[src/rtl/mem_arbiter.sv]
// Two-requester arbiter sharing one block memory port between the I-cache and D-cache.
// The winning request is latched on grant and held until mem_ready; ties alternate round-robin.
module mem_arbiter #(
  parameter int unsigned ADDR_W = 28,
  parameter int unsigned DATA_W = 128
) (
  input  logic              clk,
  input  logic              proc_reset,
  // instruction cache side
  input  logic              i_mem_read,
  input  logic [ADDR_W-1:0] i_mem_addr,
  output logic [DATA_W-1:0] i_mem_rdata,
  output logic              i_mem_ready,
  // data cache side
  input  logic              d_mem_read,
  input  logic              d_mem_write,
  input  logic [ADDR_W-1:0] d_mem_addr,
  input  logic [DATA_W-1:0] d_mem_wdata,
  output logic [DATA_W-1:0] d_mem_rdata,
  output logic              d_mem_ready,
  // memory side
  output logic              mem_read,
  output logic              mem_write,
  output logic [ADDR_W-1:0] mem_addr,
  output logic [DATA_W-1:0] mem_wdata,
  input  logic [DATA_W-1:0] mem_rdata,
  input  logic              mem_ready,
  output logic [1:0]        grant
);

  typedef enum logic [1:0] {
    IDLE    = 2'd0,
    SERVE_I = 2'd1,
    SERVE_D = 2'd2
  } state_e;

  localparam logic [1:0] GRANT_NONE = 2'b00;
  localparam logic [1:0] GRANT_I    = 2'b01;
  localparam logic [1:0] GRANT_D    = 2'b10;

  state_e              state_q, state_d;
  logic                last_d_q, last_d_d;
  logic [1:0]          grant_q, grant_d;
  logic                rd_q, rd_d;
  logic                wr_q, wr_d;
  logic [ADDR_W-1:0]   addr_q, addr_d;
  logic [DATA_W-1:0]   wdata_q, wdata_d;
  logic                i_ready_c, d_ready_c;
  logic                i_req_c, d_req_c;
  logic                pick_i_c, pick_d_c;

  assign i_req_c  = i_mem_read;
  assign d_req_c  = d_mem_read | d_mem_write;
  // On a tie the side that did not win last time gets the port.
  assign pick_i_c = i_req_c & (~d_req_c | last_d_q);
  assign pick_d_c = d_req_c & (~i_req_c | ~last_d_q);

  // State and request registers.
  always_ff @(posedge clk) begin
    if (proc_reset) begin
      state_q  <= IDLE;
      last_d_q <= 1'b1;
      grant_q  <= GRANT_NONE;
      rd_q     <= 1'b0;
      wr_q     <= 1'b0;
      addr_q   <= '0;
      wdata_q  <= '0;
    end else begin
      state_q  <= state_d;
      last_d_q <= last_d_d;
      grant_q  <= grant_d;
      rd_q     <= rd_d;
      wr_q     <= wr_d;
      addr_q   <= addr_d;
      wdata_q  <= wdata_d;
    end
  end

  // Next-state, request capture and response steering.
  always_comb begin
    state_d   = state_q;
    last_d_d  = last_d_q;
    grant_d   = grant_q;
    rd_d      = rd_q;
    wr_d      = wr_q;
    addr_d    = addr_q;
    wdata_d   = wdata_q;
    i_ready_c = 1'b0;
    d_ready_c = 1'b0;

    unique case (state_q)
      IDLE: begin
        if (pick_i_c) begin
          state_d = SERVE_I;
          grant_d = GRANT_I;
          rd_d    = 1'b1;
          wr_d    = 1'b0;
          addr_d  = i_mem_addr;
          wdata_d = '0;
        end else if (pick_d_c) begin
          state_d = SERVE_D;
          grant_d = GRANT_D;
          rd_d    = ~d_mem_write;
          wr_d    = d_mem_write;
          addr_d  = d_mem_addr;
          wdata_d = d_mem_wdata;
        end
      end
      SERVE_I: begin
        if (mem_ready) begin
          i_ready_c = 1'b1;
          last_d_d  = 1'b0;
          state_d   = IDLE;
          grant_d   = GRANT_NONE;
          rd_d      = 1'b0;
          wr_d      = 1'b0;
        end
      end
      SERVE_D: begin
        if (mem_ready) begin
          d_ready_c = 1'b1;
          last_d_d  = 1'b1;
          state_d   = IDLE;
          grant_d   = GRANT_NONE;
          rd_d      = 1'b0;
          wr_d      = 1'b0;
        end
      end
      default: begin
        state_d = IDLE;
        grant_d = GRANT_NONE;
        rd_d    = 1'b0;
        wr_d    = 1'b0;
      end
    endcase
  end

  assign mem_read    = rd_q;
  assign mem_write   = wr_q;
  assign mem_addr    = addr_q;
  assign mem_wdata   = wdata_q;
  assign grant       = grant_q;
  assign i_mem_ready = i_ready_c;
  assign d_mem_ready = d_ready_c;
  assign i_mem_rdata = mem_rdata;
  assign d_mem_rdata = mem_rdata;

endmodule

[config.mk]
export PLATFORM = ihp-sg13g2
export DESIGN_NAME = mem_arbiter
export DESIGN_NICKNAME = d
export VERILOG_FILES = /design/src/rtl/mem_arbiter.sv
export SDC_FILE = /design/constraint.sdc
export NUM_CORES = 1
export LEC_CHECK = 0
export BUFFER_PORTS_ARGS = -buffer_cell sg13g2_buf_2
export CORE_AREA = 20 20 231 234
export CTS_CLUSTER_DIAMETER = 200
export DETAILED_ROUTE_END_ITERATION = 10
export DIE_AREA = 0 0 251 254
export PLACE_DENSITY = 0.68
export SLEW_MARGIN = 20
export SYNTH_ARGS = -nofsm -noshare
export SYNTH_HDL_FRONTEND = slang
export SYNTH_SLANG_ARGS = --single-unit
[constraint.sdc]
create_clock -name clk -period 1.1 [get_ports clk]
set_input_delay 0.22 -clock clk [delete_from_list [all_inputs] [get_ports clk]]
set_output_delay 0.22 -clock clk [all_outputs]
set_load 0.01 [all_outputs]
After elaboration in Yosys (flattened, before gate mapping). Index checks and enable logic that the tools add are counted.

Output and inout bits: 418. Register bits: 161. Input port bits: 318.

Reduce and logical (&&, ||, !) cells: 7. Bitwise logic cells: 9. Equality and inequality tests: 6. Multiplexer cells: 20.

Operators by type and width (count): two-way mux 128 bit (2); two-way mux 28 bit (2); two-way mux 1 bit (9); two-way mux 2 bit (3); one-hot mux 1 bit (2 select lines) (3); inequality test 2 bit (second input constant) (2); inverter 1 bit (4); one-hot mux 2 bit (2 select lines) (1); AND reduction 2 bit (2); nonzero test 2 bit (2); inequality test 3 bit (second input constant) (1); OR 1 bit (3); AND reduction 3 bit (1); AND 1 bit (2); == test 2 x 1 -> 1 bit (second input constant) (1); == test 2 bit (second input constant) (1); logical NOT 2 bit (1); inequality test 2 x 1 -> 1 bit (second input constant) (1); OR reduction 2 bit (1).

Longest topological paths before layout. Gate-level depths: netlist of run 1.

Depth in word-level cells: 6. Depth in mapped cells: 8.

Least setup slack after synthesis of run 1. No wires, ideal clock.

Path kind: input to register. Start point: input i_mem_read. End point: register wdata_q[100], in the netlist mem_wdata[100]. Slack: 0.093 ns. Cell stages on the path: 7. Arrival: 0.885 ns. Buffers on the path: 3. Cells stage by stage: buf_8 > and2_1 > nor4_2 > buf_8 > buf_8 > a22oi_1 > nor2_1.

Longest elaborated chain between the ends: 5. Elaborated cells between the ends (all ways): 7.

Ends and longest elaborated chain: start, declared (line 10) `input logic i_mem_read,`; inverter 1 bit (line 56) `assign pick_d_c = d_req_c & (~i_req_c | ~last_d_q);`; OR 1 bit (line 56); AND 1 bit (line 56); nonzero test 2 bit (no source line); AND reduction 2 bit (no source line); end signal, assigned (line 75) `wdata_q <= wdata_d;`; end, declared (line 47) `logic [DATA_W-1:0] wdata_q, wdata_d;`.

Several ways; a longest one is shown, not always the timed one. A chain may end at the register's enable or synchronous reset.

==> metrics.yaml, run 1 <==
synth:
  yosysTopAreaCell: "dfrbpq_1"
  synthesis.area_um2: 14600
  syn_inst: 883
  ys_types: 28
  yosys.area.top_type_share: 0.541
  synth_area_leaders: "dfrbpq_1 54%, buf_1 14%, a22oi_1 9.5%"
  synth_seq_area_share: 0.541
  syn_avg_cell_area_um2: 16.5
  synth_seq_cells: 161
  ys_warn_count: 1
routing:
  post_drt_wl_per_cell_um: 34.1
  wl_metal2_um: 20500
  drtAntennaViolNets: 0
  drtIter0Drc: 381
  wl_metal3_um: 20700
  wl_metal4_um: 1790
  top_layer: "Metal5"
  drc: 0
  drt_wl_total_um: 43400
  routed_via_density: 5.63
  route.vias.total: 7177
  dr.pass1.iters: 6
floorplan:
  initial_core_util: 0.333
  fp.dieW_um: 251
  ioPinCount: 736
  num_rows: 55
  die_area_um2: 63800
  die_h_um: 254
  coreArea_um2: 43800
  tapCellCount: 0
sta:
  worst_slew_pin_slew_ns: 0.211
  min_period_ns: 1.15
  drv_fanout: 1
  drv_slew: 0
  skew_ns: 0.00556
  relSlewSlack: 0.916
  finalWorstSetupSlack_ns: -0.0547
  rsz0062_at_grt: "yes"
  fin_crit_sh: 1.05
  fmax_ghz: 0.866
  final_hold_viol_count: 0
  hold_slack_ns: 0.0456
  final-setup-viol-count: 16
worst_setup_path:
  start_kind: "flop"
  cp_max_fo: 5
  cp_data_required_time_ns: 0.88
  arrival_ns: 0.93
  crit_path_end_kind: "output pin"
  critPathKind: "reg2out"
grt:
  grt_pass1_vias: 7546
  grt_max_degree: 17
  gr-total-overflow: 0
  grt_usage: 0.0844
  antenna_found_initial: 0
  grt_first_pass_wirelength_um: 59600
run:
  drv_cap: 0
status:
  outcome: "finished with violations"
  violations: "max-fanout violations, negative setup slack"
min_path:
  hp-class: "in2reg"
layout:
  fin_area_um2: 20200
  final_cell_mix: "373 x buf_2, 161 x tiehi, 158 x dfrbpq_1"
  diodes: 0
  drive_above_1_share: 0.392
  syn2layout_area_growth_pct: 38.2
  instances_no_fill: 1275
  layout_commonest_cell: "buf_2"
  final_nets: 1594
  n_fill_cell: 2586
power:
  p_total_mw: 17.3
  leakage_nw: 1640
  powerDensity_nw_per_um2: 858
  ir_drop_uv: 19000
clock_tree:
  cts_buffer_depth: 3
  cts_tree: "built"
  clock-root-buffer: "buf_8"
  cts.htree.levels: 5
  numCtsBuffers: 49
  clk_latency_ns: 0.36
  clock_sinks: 161
  clk_pin_slew_ns: 0.03
  postCtsHoldBufs: 0
placed_design:
  gp_congestion: 0.608
  port_buffers: 351
  placed_area_um2: 17800
  hpwlAfterDp_um: 35500
  dp_cells: 1198
==> registers in the layout (all words and copies together) (netlist names) <==
signal     count
mem_addr      28
mem_wdata    128
last_d_q       1
mem_read       1
mem_write      1
grant          2
==> cells in the mapped netlist, drive strengths merged <==
cell / instances
inv: 4
mux2: 1
nand2b: 1
dfrbpq: 161
tiehi: 1
nor4: 1
or4: 1
or3: 2
nand3b: 1
a22oi: 128
a221oi: 28
buf: 321
nor3: 33
nand2: 1
o21ai: 3
or2: 2
nor2: 157
and3: 1
and2: 30
nand4: 1
a21oi: 4
a21o: 1
==> layout make-up <==
| type | count | area [µm²] | share of cell area |
|---|---|---|---|
| Clock buffer | 49 | 1500 | 0.0746 |
| Clock inverter | 1 | 5.44 | 0.000270 |
| Inverter | 4 | 34.5 | 0.00171 |
| Multi-Input combinational cell | 396 | 3760 | 0.187 |
| Sequential cell | 161 | 7890 | 0.391 |
| Tie cell | 161 | 1170 | 0.0579 |
| Timing Repair Buffer | 503 | 5800 | 0.287 |
==> metrics by stage <==
| stage | util | worst slack (ns) | setup TNS (ns) |
|---|---|---|---|
| 3_5_place_dp | 0.406 | -0.306 | -12.80 |
| 2_1_floorplan | - | 0.0931 | 0 |
| 3_3_place_gp | 0.405 | -0.0783 | -4.41 |
| 6_report | 0.460 | -0.0547 | -0.214 |
| 4_1_cts | 0.445 | -0.0546 | -0.728 |
| 5_1_grt | 0.460 | -0.121 | -9.33 |
==> worst max-delay path, cell delays in order, from the launching register on <==
cell and delay (ns):
dfrbpq_2 0.20, buf_8 0.08, nand3b_1 0.13, inv_1 0.05, buf_2 0.10
==> worst paths after layout <==
check | startpoint | end | slack (ns) | depth (start not counted)
setup / recovery | grant[1]$_SDFFE_PP0P_ | i_mem_ready | -0.05 | 4
hold / removal | d_mem_wdata[65] | mem_wdata[65]$_SDFFE_PP0P_ | 0.05 | 3
setup reg to reg | last_d_q$_SDFFE_PP1P_ | mem_wdata[126]$_SDFFE_PP0P_ | -0.03 | 7
hold reg to reg | mem_wdata[86]$_SDFFE_PP0P_ | mem_wdata[86]$_SDFFE_PP0P_ | 0.30 | 2
==> report_power, final <==
part	total (mW)	switching (mW)	internal [mW]
Clock	6.34	2.03	4.31
Combinational	2.36	1.08	1.27
Sequential	8.60	0.150	8.45
Total	17.3	3.26	14.0
==> cells by family (layout without fill, tap and decap cells) <==
logic type             Yosys count  in the layout  synth area share
and+or+nand+nor                231            231             0.127
AOI/OAI and AO/OA              164            164             0.128
DFF                            161            161             0.541
muxes                            1              1           0.00124
other                            1            161          0.000498
buffers and inverters          325            557             0.202
==> layer usage <==
layer / track usage / vias to the layer above
Metal2: 0.184 / 3382
Metal5: 0.00378 / -
Metal3: 0.147 / 246
Metal4: 0.00620 / 12
Metal1: - / 3537
==> timing repair <==
item                       in CTS  in global routing
setup buffers                  13                 17
setup endpoints to repair      41                121
pin swaps                       1                 73
gates resized for setup        18                 46
Note: power is estimated with default switching activity, not from simulation.
==> run 2, diff against run 1 <==
- CORE_AREA: 20 20 231 234 -> 20 20 230 233
- DIE_AREA: 0 0 251 254 -> 0 0 250 253
- clock period: 1.1 -> 1.4 ns (I/O delays scaled with it)
==> run 2 against run 1 <==
Net effect: worst hold slack better by 0.064 ns; first-iteration DRC count shrank 28%; critical endpoint unchanged; clock power decreased by 21%; register-to-register slack improved by 0.20 ns; core utilization is 3.3 points lower; die area down 0.79%; critical path depth unchanged; largest cell class unchanged; sequential cell count is the same; the run ends with max-fanout violations unresolved; final cell count decreased by 3.1%; sequential power down 21%; largest power group unchanged; total power is 24% lower.
==> metrics.yaml, run 2 (same netlist as run 1, synthesis figures left out) <==
routing:
  post_drt_wl_per_cell_um: 33.7  # was 34.1 µm
  drtIter0Drc: 275  # was 381
  drt_wl_total_um: 41600  # was 43400 µm
  route.vias.total: 6859  # was 7177
  routed_via_density: 5.55  # was 5.63
  dr.pass1.iters: 4  # was 6
  drtAntennaViolNets: 0  # unchanged
  drc: 0  # unchanged
sta:
  final_hold_viol_count: 0  # unchanged
  drv_slew: 0  # unchanged
  fmax_ghz: 0.773
  relSlewSlack: 0.909  # was 0.916
  finalWorstSetupSlack_ns: 0.106  # was -0.0547 ns
  fin_crit_sh: 0.924
  min_period_ns: 1.29
  worst_slew_pin_slew_ns: 0.227  # was 0.211 ns
  skew_ns: 0.00456  # was 0.00556 ns
  rsz0062_at_grt: "no"  # was yes
  hold_slack_ns: 0.110  # was 0.0456 ns
  drv_fanout: 1  # unchanged
  final-setup-viol-count: 0  # was 16
min_path:
  whs_path_depth: 3  # unchanged
  holdCritStartpoint: "d_mem_wdata[88]"  # was d_mem_wdata[65]
  whs_endpoint: "mem_wdata[88]$_SDFFE_PP0P_"  # was mem_wdata[65]$_SDFFE_PP0P_
  hp-class: "in2reg"  # unchanged
worst_setup_path:
  slowest_delay_ns: 0.21  # was 0.20 ns
  cp_max_fo: 8  # was 5
  cp_common_cell: "buf_2"
  rr_startpoint: "last_d_q$_SDFFE_PP1P_"  # unchanged
  r2r_cells: 8  # was 7
  crit_family: "buffers and inverters"  # unchanged
  start_kind: "flop"  # unchanged
  path_buf_inv: 3  # unchanged
  cp_slowest_cell: "dfrbpq_1"  # was dfrbpq_2
  critical_path.cell_chain: "buf_2 -> nand3b_1 -> inv_1 -> buf_2"  # was buf_8 -> nand3b_1 -> inv_1 -> buf_2
  ff2ff_setup_slack_ns: 0.17  # was -0.03 ns
  arrival_ns: 1.01  # was 0.93 ns
  cp_data_required_time_ns: 1.12  # was 0.88 ns
  r2r_end: "mem_wdata[79]$_SDFFE_PP0P_"  # was mem_wdata[126]$_SDFFE_PP0P_
  critPathKind: "reg2out"  # unchanged
  crit_path_end_kind: "output pin"  # unchanged
floorplan:
  initial_core_util: 0.335  # was 0.333
  fp.dieW_um: 250  # was 251 µm
  die_h_um: 253  # was 254 µm
  tapCellCount: 0  # unchanged
  num_rows: 55  # unchanged
  die_area_um2: 63300  # was 63800 µm²
  ioPinCount: 736  # unchanged
  coreArea_um2: 43600  # was 43800 µm²
layout:
  syn2layout_area_growth_pct: 27.8  # was 38.2%
  multiInputGateArea_um2: 3750  # was 3760 µm²
  largest_register_ffs: 128  # unchanged
  n_fill_cell: 2684  # was 2586
  drive_above_1_share: 0.355  # was 0.392
  final_cell_mix: "365 x buf_2, 161 x dfrbpq_1, 161 x tiehi"  # was 373 x buf_2, 161 x tiehi, 158 x dfrbpq_1
  final_nets: 1554  # was 1594
  layout_commonest_cell: "buf_2"  # unchanged
  diodes: 0  # unchanged
  regArea_um2: 7890  # about the same
placed_design:
  hpwlAfterDp_um: 34500  # was 35500 µm
  pre_cts_ws_ns: -0.0762  # was -0.306 ns
  port_buffers: 351  # unchanged
  gp_congestion: 0.607  # was 0.608
power:
  ir_drop_uv: 11200  # was 19000 µV
  p_total_mw: 13.2  # was 17.3 mW
  powerDensity_nw_per_um2: 708  # was 858 nW/µm²
  leakage_nw: 1680  # was 1640 nW
clock_tree:
  clock_sinks: 161  # unchanged
  clock-root-buffer: "buf_8"  # unchanged
  clk_pin_slew_ns: 0.03  # about the same
  cts.htree.levels: 5  # unchanged
  cts_tree: "built"  # unchanged
  cts_buffer_depth: 3  # unchanged
  numCtsBuffers: 49  # unchanged
  clk_latency_ns: 0.37  # was 0.36 ns
  postCtsHoldBufs: 0  # unchanged
grt:
  antenna_found_initial: 0  # unchanged
  grt_first_pass_wirelength_um: 58100  # was 59600 µm
  gr-total-overflow: 0  # unchanged
  grt_usage: 0.0827  # was 0.0844
  grt_max_degree: 17  # unchanged
  grt_pass1_vias: 7396  # was 7546
run:
  drv_cap: 0  # unchanged
status:
  outcome: "finished with violations"  # unchanged
  violations: "max-fanout violations"  # was max-fanout violations, negative setup slack
run 2: cell types whose count changed in the layout (fill, tap and decap cells not counted), sizes merged:
| cell | previous run | this run |
|---|---|---|
| buf | 552 | 512 |
run 2: power by group:
part / total [mW] / switching, mW / internal [mW]
Combinational: 1.44 / 0.773 / 0.667
Sequential: 6.76 / 0.117 / 6.64
Clock: 5.00 / 1.61 / 3.39
run 2: what timing repair did:
| action | 4_1_cts | 5_1_grt |
|---|---|---|
| setup endpoints to repair | 0 | 12 |
| resized for setup | 0 | 1 |
| setup buffers | 0 | 1 |
run 2: area by class of cell:
class | count | area share
Clock inverter | 1 | 0.000292
Sequential cell | 161 | 0.423
Clock buffer | 49 | 0.0807
Timing Repair Buffer | 463 | 0.231
Tie cell | 161 | 0.0627
Inverter | 4 | 0.00117
Multi-Input combinational cell | 396 | 0.201
run 2: worst max-delay path by stage:
stage | startpoint | to | slack, ns | depth (start not counted)
finish | grant[1]$_SDFFE_PP0P_ | i_mem_ready | 0.11 | 4
floorplan | i_mem_read | mem_wdata[100]$_SDFFE_PP0P_ | 0.33 | 7
detailed placement | i_mem_read | mem_wdata[17]$_SDFFE_PP0P_ | -0.08 | 8
global route | grant[1]$_SDFFE_PP0P_ | i_mem_ready | 0.04 | 4
CTS | grant[1]$_SDFFE_PP0P_ | i_mem_ready | 0.06 | 4
global placement | i_mem_read | mem_wdata[79]$_SDFFE_PP0P_ | -0.05 | 8
run 2: layer usage:
metal | vias to the layer above | global-route usage | wire (µm)
Metal1 | 3448 | - | -
Metal2 | 3232 | 0.179 | 19500
Metal3 | 177 | 0.149 | 21000
Metal4 | 2 | 0.00516 | 1050
Metal5 | - | 0.000330 | 48
run 2: worst register-to-register path, stage by stage, from the launching register on:
cell	delay [ns]
dfrbpq_1	0.21
and2_1	0.11
nor4_2	0.17
buf_8	0.13
buf_8	0.08
buf_2	0.11
buf_1	0.15
a22oi_1	0.10
nor2_1	0.06
run 2: per-stage QoR:
stage | util | std cells | setup TNS, ns | area (µm²)
6_report | 0.428 | 1235 | 0 | 18600
5_1_grt | 0.428 | 1235 | 0 | 18600
4_1_cts | 0.427 | 1234 | 0 | 18600
3_5_place_dp | 0.392 | 1184 | -2.31 | 17100
3_3_place_gp | 0.392 | 1184 | -0.730 | 17100
2_1_floorplan | - | 1043 | 0 | 15800
==> run 3, diff against run 2 <==
- CTS_BUF_LIST: default -> sg13g2_buf_8
- PLACE_DENSITY: 0.68 -> 0.8
==> run 3 against run 2 <==
Net effect: the run still ends with max-fanout violations unresolved; critical path depth is the same; wire length grew 7.5%; largest power group unchanged; maximum frequency grew 3.5%; via count grew 3.4%; sequential power is essentially flat; critical path type unchanged; count of clock-buffer cells in the layout is the same.
==> metrics.yaml, run 3 (same netlist as run 1, synthesis figures left out) <==
status:
  outcome: "finished with violations"  # unchanged
  violations: "max-fanout violations"  # unchanged
routing:
  drc: 0  # unchanged
  routed_via_density: 5.74  # was 5.55
  drt_wl_total_um: 44700  # was 41600 µm
  dr.pass1.iters: 5  # was 4
  route.vias.total: 7089  # was 6859
  drtAntennaViolNets: 0  # unchanged
  drtIter0Drc: 293  # was 275
  post_drt_wl_per_cell_um: 36.2  # was 33.7 µm
sta:
  relSlewSlack: 0.906  # was 0.909
  fin_crit_sh: 0.893  # was 0.924
  hold_slack_ns: 0.171  # was 0.110 ns
  skew_ns: 0.00826  # was 0.00456 ns
  min_period_ns: 1.25  # was 1.29 ns
  fmax_ghz: 0.799  # was 0.773 GHz
  drv_fanout: 1  # unchanged
  final-setup-viol-count: 0  # unchanged
  worst_slew_pin_slew_ns: 0.235  # was 0.227 ns
  rsz0062_at_grt: "no"  # unchanged
  drv_slew: 0  # unchanged
  final_hold_viol_count: 0  # unchanged
min_path:
  hp-class: "in2reg"  # unchanged
power:
  ir_drop_uv: 8300  # was 11200 µV
  leakage_nw: 1690  # was 1680 nW
  p_total_mw: 12.2  # was 13.2 mW
  powerDensity_nw_per_um2: 667  # was 708 nW/µm²
worst_setup_path:
  path_buf_inv: 3  # unchanged
  cp.depth: 4  # unchanged
  r2r_end: "mem_addr[25]$_SDFFE_PP0P_"  # was mem_wdata[79]$_SDFFE_PP0P_
  crit_end: "i_mem_ready"  # unchanged
  r2r_cells: 6  # was 8
  crit_path_end_kind: "output pin"  # unchanged
  arrival_ns: 0.97  # was 1.01 ns
  crit_family: "buffers and inverters"  # unchanged
  slowest_delay_ns: 0.23  # was 0.21 ns
  cp_slowest_cell: "dfrbpq_1"  # unchanged
  ff2ff_setup_slack_ns: 0.17  # about the same
  worstSetupStartpoint: "grant[1]$_SDFFE_PP0P_"  # unchanged
  cp_data_required_time_ns: 1.12  # about the same
  rr_startpoint: "grant[1]$_SDFFE_PP0P_"  # was last_d_q$_SDFFE_PP1P_
  cp_max_fo: 7  # was 8
  start_kind: "flop"  # unchanged
  critical_path.cell_chain: "buf_1 -> nand3b_1 -> inv_1 -> buf_2"  # was buf_2 -> nand3b_1 -> inv_1 -> buf_2
  critPathKind: "reg2out"  # unchanged
floorplan:
  die_h_um: 253  # unchanged
  num_rows: 55  # unchanged
  coreArea_um2: 43600  # unchanged
  die_area_um2: 63300  # unchanged
  ioPinCount: 736  # unchanged
  initial_core_util: 0.335  # unchanged
  tapCellCount: 0  # unchanged
  fp.dieW_um: 250  # unchanged
layout:
  n_fill_cell: 2682  # was 2684
  fin_area_um2: 18300  # was 18600 µm²
  largest_register_ffs: 128  # unchanged
  layout_commonest_cell: "buf_2"  # unchanged
  multiInputGateArea_um2: 3750  # unchanged
  final_nets: 1553  # was 1554
  diodes: 0  # unchanged
  drive_above_1_share: 0.358  # was 0.355
  utilization: 0.420  # was 0.428
  instances_no_fill: 1234  # was 1235
  final_cell_mix: "368 x buf_2, 161 x dfrbpq_1, 161 x tiehi"  # was 365 x buf_2, 161 x dfrbpq_1, 161 x tiehi
  regArea_um2: 7890  # unchanged
  syn2layout_area_growth_pct: 25.4  # was 27.8%
placed_design:
  placed_area_um2: 17100  # about the same
  port_buffers: 351  # unchanged
  hpwlAfterDp_um: 37900  # was 34500 µm
  dp_cells: 1184  # unchanged
  gp_congestion: 0.605  # was 0.607
clock_tree:
  clock_sinks: 161  # unchanged
  clk_pin_slew_ns: 0.03  # about the same
  cts_setup_buffers: 0  # unchanged
  cts_resized: 0  # unchanged
  cts.htree.levels: 5  # unchanged
  cts_tree: "built"  # unchanged
  clk_latency_ns: 0.30  # was 0.37 ns
  numCtsBuffers: 49  # unchanged
  cts_buffer_depth: 3  # unchanged
  clock-root-buffer: "buf_8"  # unchanged
  postCtsHoldBufs: 0  # unchanged
grt:
  grt_max_degree: 17  # unchanged
  gr-total-overflow: 0  # unchanged
  grt_first_pass_wirelength_um: 62000  # was 58100 µm
  grt_usage: 0.0889  # was 0.0827
  grt_pass1_vias: 7514  # was 7396
  antenna_found_initial: 0  # unchanged
run:
  drv_cap: 0  # unchanged
## run 3: layout make-up
class,count,share of cell area
flip-flops and latches,161,0.431
multi-input cells,396,0.205
clock buffers,49,0.0631
repair buffers,462,0.236
inverters,4,0.00119
clock inverters,1,0.000297
tie cells,161,0.0638
## run 3: per-layer routing
| metal | global-route usage | vias up | wire, µm |
|---|---|---|---|
| Metal1 | - | 3439 | - |
| Metal3 | 0.146 | 243 | 20400 |
| Metal5 | 0.00659 | - | 906 |
| Metal2 | 0.202 | 3387 | 22000 |
| Metal4 | 0.00611 | 20 | 1380 |
## run 3: report_power, final
part / total, mW / switching, mW / internal (mW)
clock network: 3.99 / 1.43 / 2.56
registers: 6.76 / 0.120 / 6.64
logic: 1.45 / 0.789 / 0.659
total: 12.2 / 2.34 / 9.86
## run 3: how the worst min path moves through the flow
stage | startpoint | endpoint | slack, ns | cells past startpoint
global route | d_mem_wdata[84] | mem_wdata[84]$_SDFFE_PP0P_ | 0.13 | 3
CTS | d_mem_wdata[65] | mem_wdata[65]$_SDFFE_PP0P_ | 0.14 | 3
detailed placement | mem_wdata[65]$_SDFFE_PP0P_ | mem_wdata[65]$_SDFFE_PP0P_ | 0.29 | 2
global placement | mem_wdata[108]$_SDFFE_PP0P_ | mem_wdata[108]$_SDFFE_PP0P_ | 0.29 | 2
finish | d_mem_wdata[65] | mem_wdata[65]$_SDFFE_PP0P_ | 0.17 | 3
floorplan | mem_wdata[0]$_SDFFE_PP0P_ | mem_wdata[0]$_SDFFE_PP0P_ | 0.31 | 2
## run 3: per-stage QoR
stage | TNS, ns | worst slack (ns)
6_report | 0 | 0.149
5_1_grt | 0 | 0.00180
4_1_cts | 0 | 0.0885
3_5_place_dp | -0.0199 | -0.0199
3_3_place_gp | 0 | 0.0363
2_1_floorplan | 0 | 0.333
## run 3: worst register-to-register path: cells and delay by family, from the launching register on
family        cells  stage delay (ns)
simple gates      3             0.35
flops             1             0.23
buf+inv           3             0.52
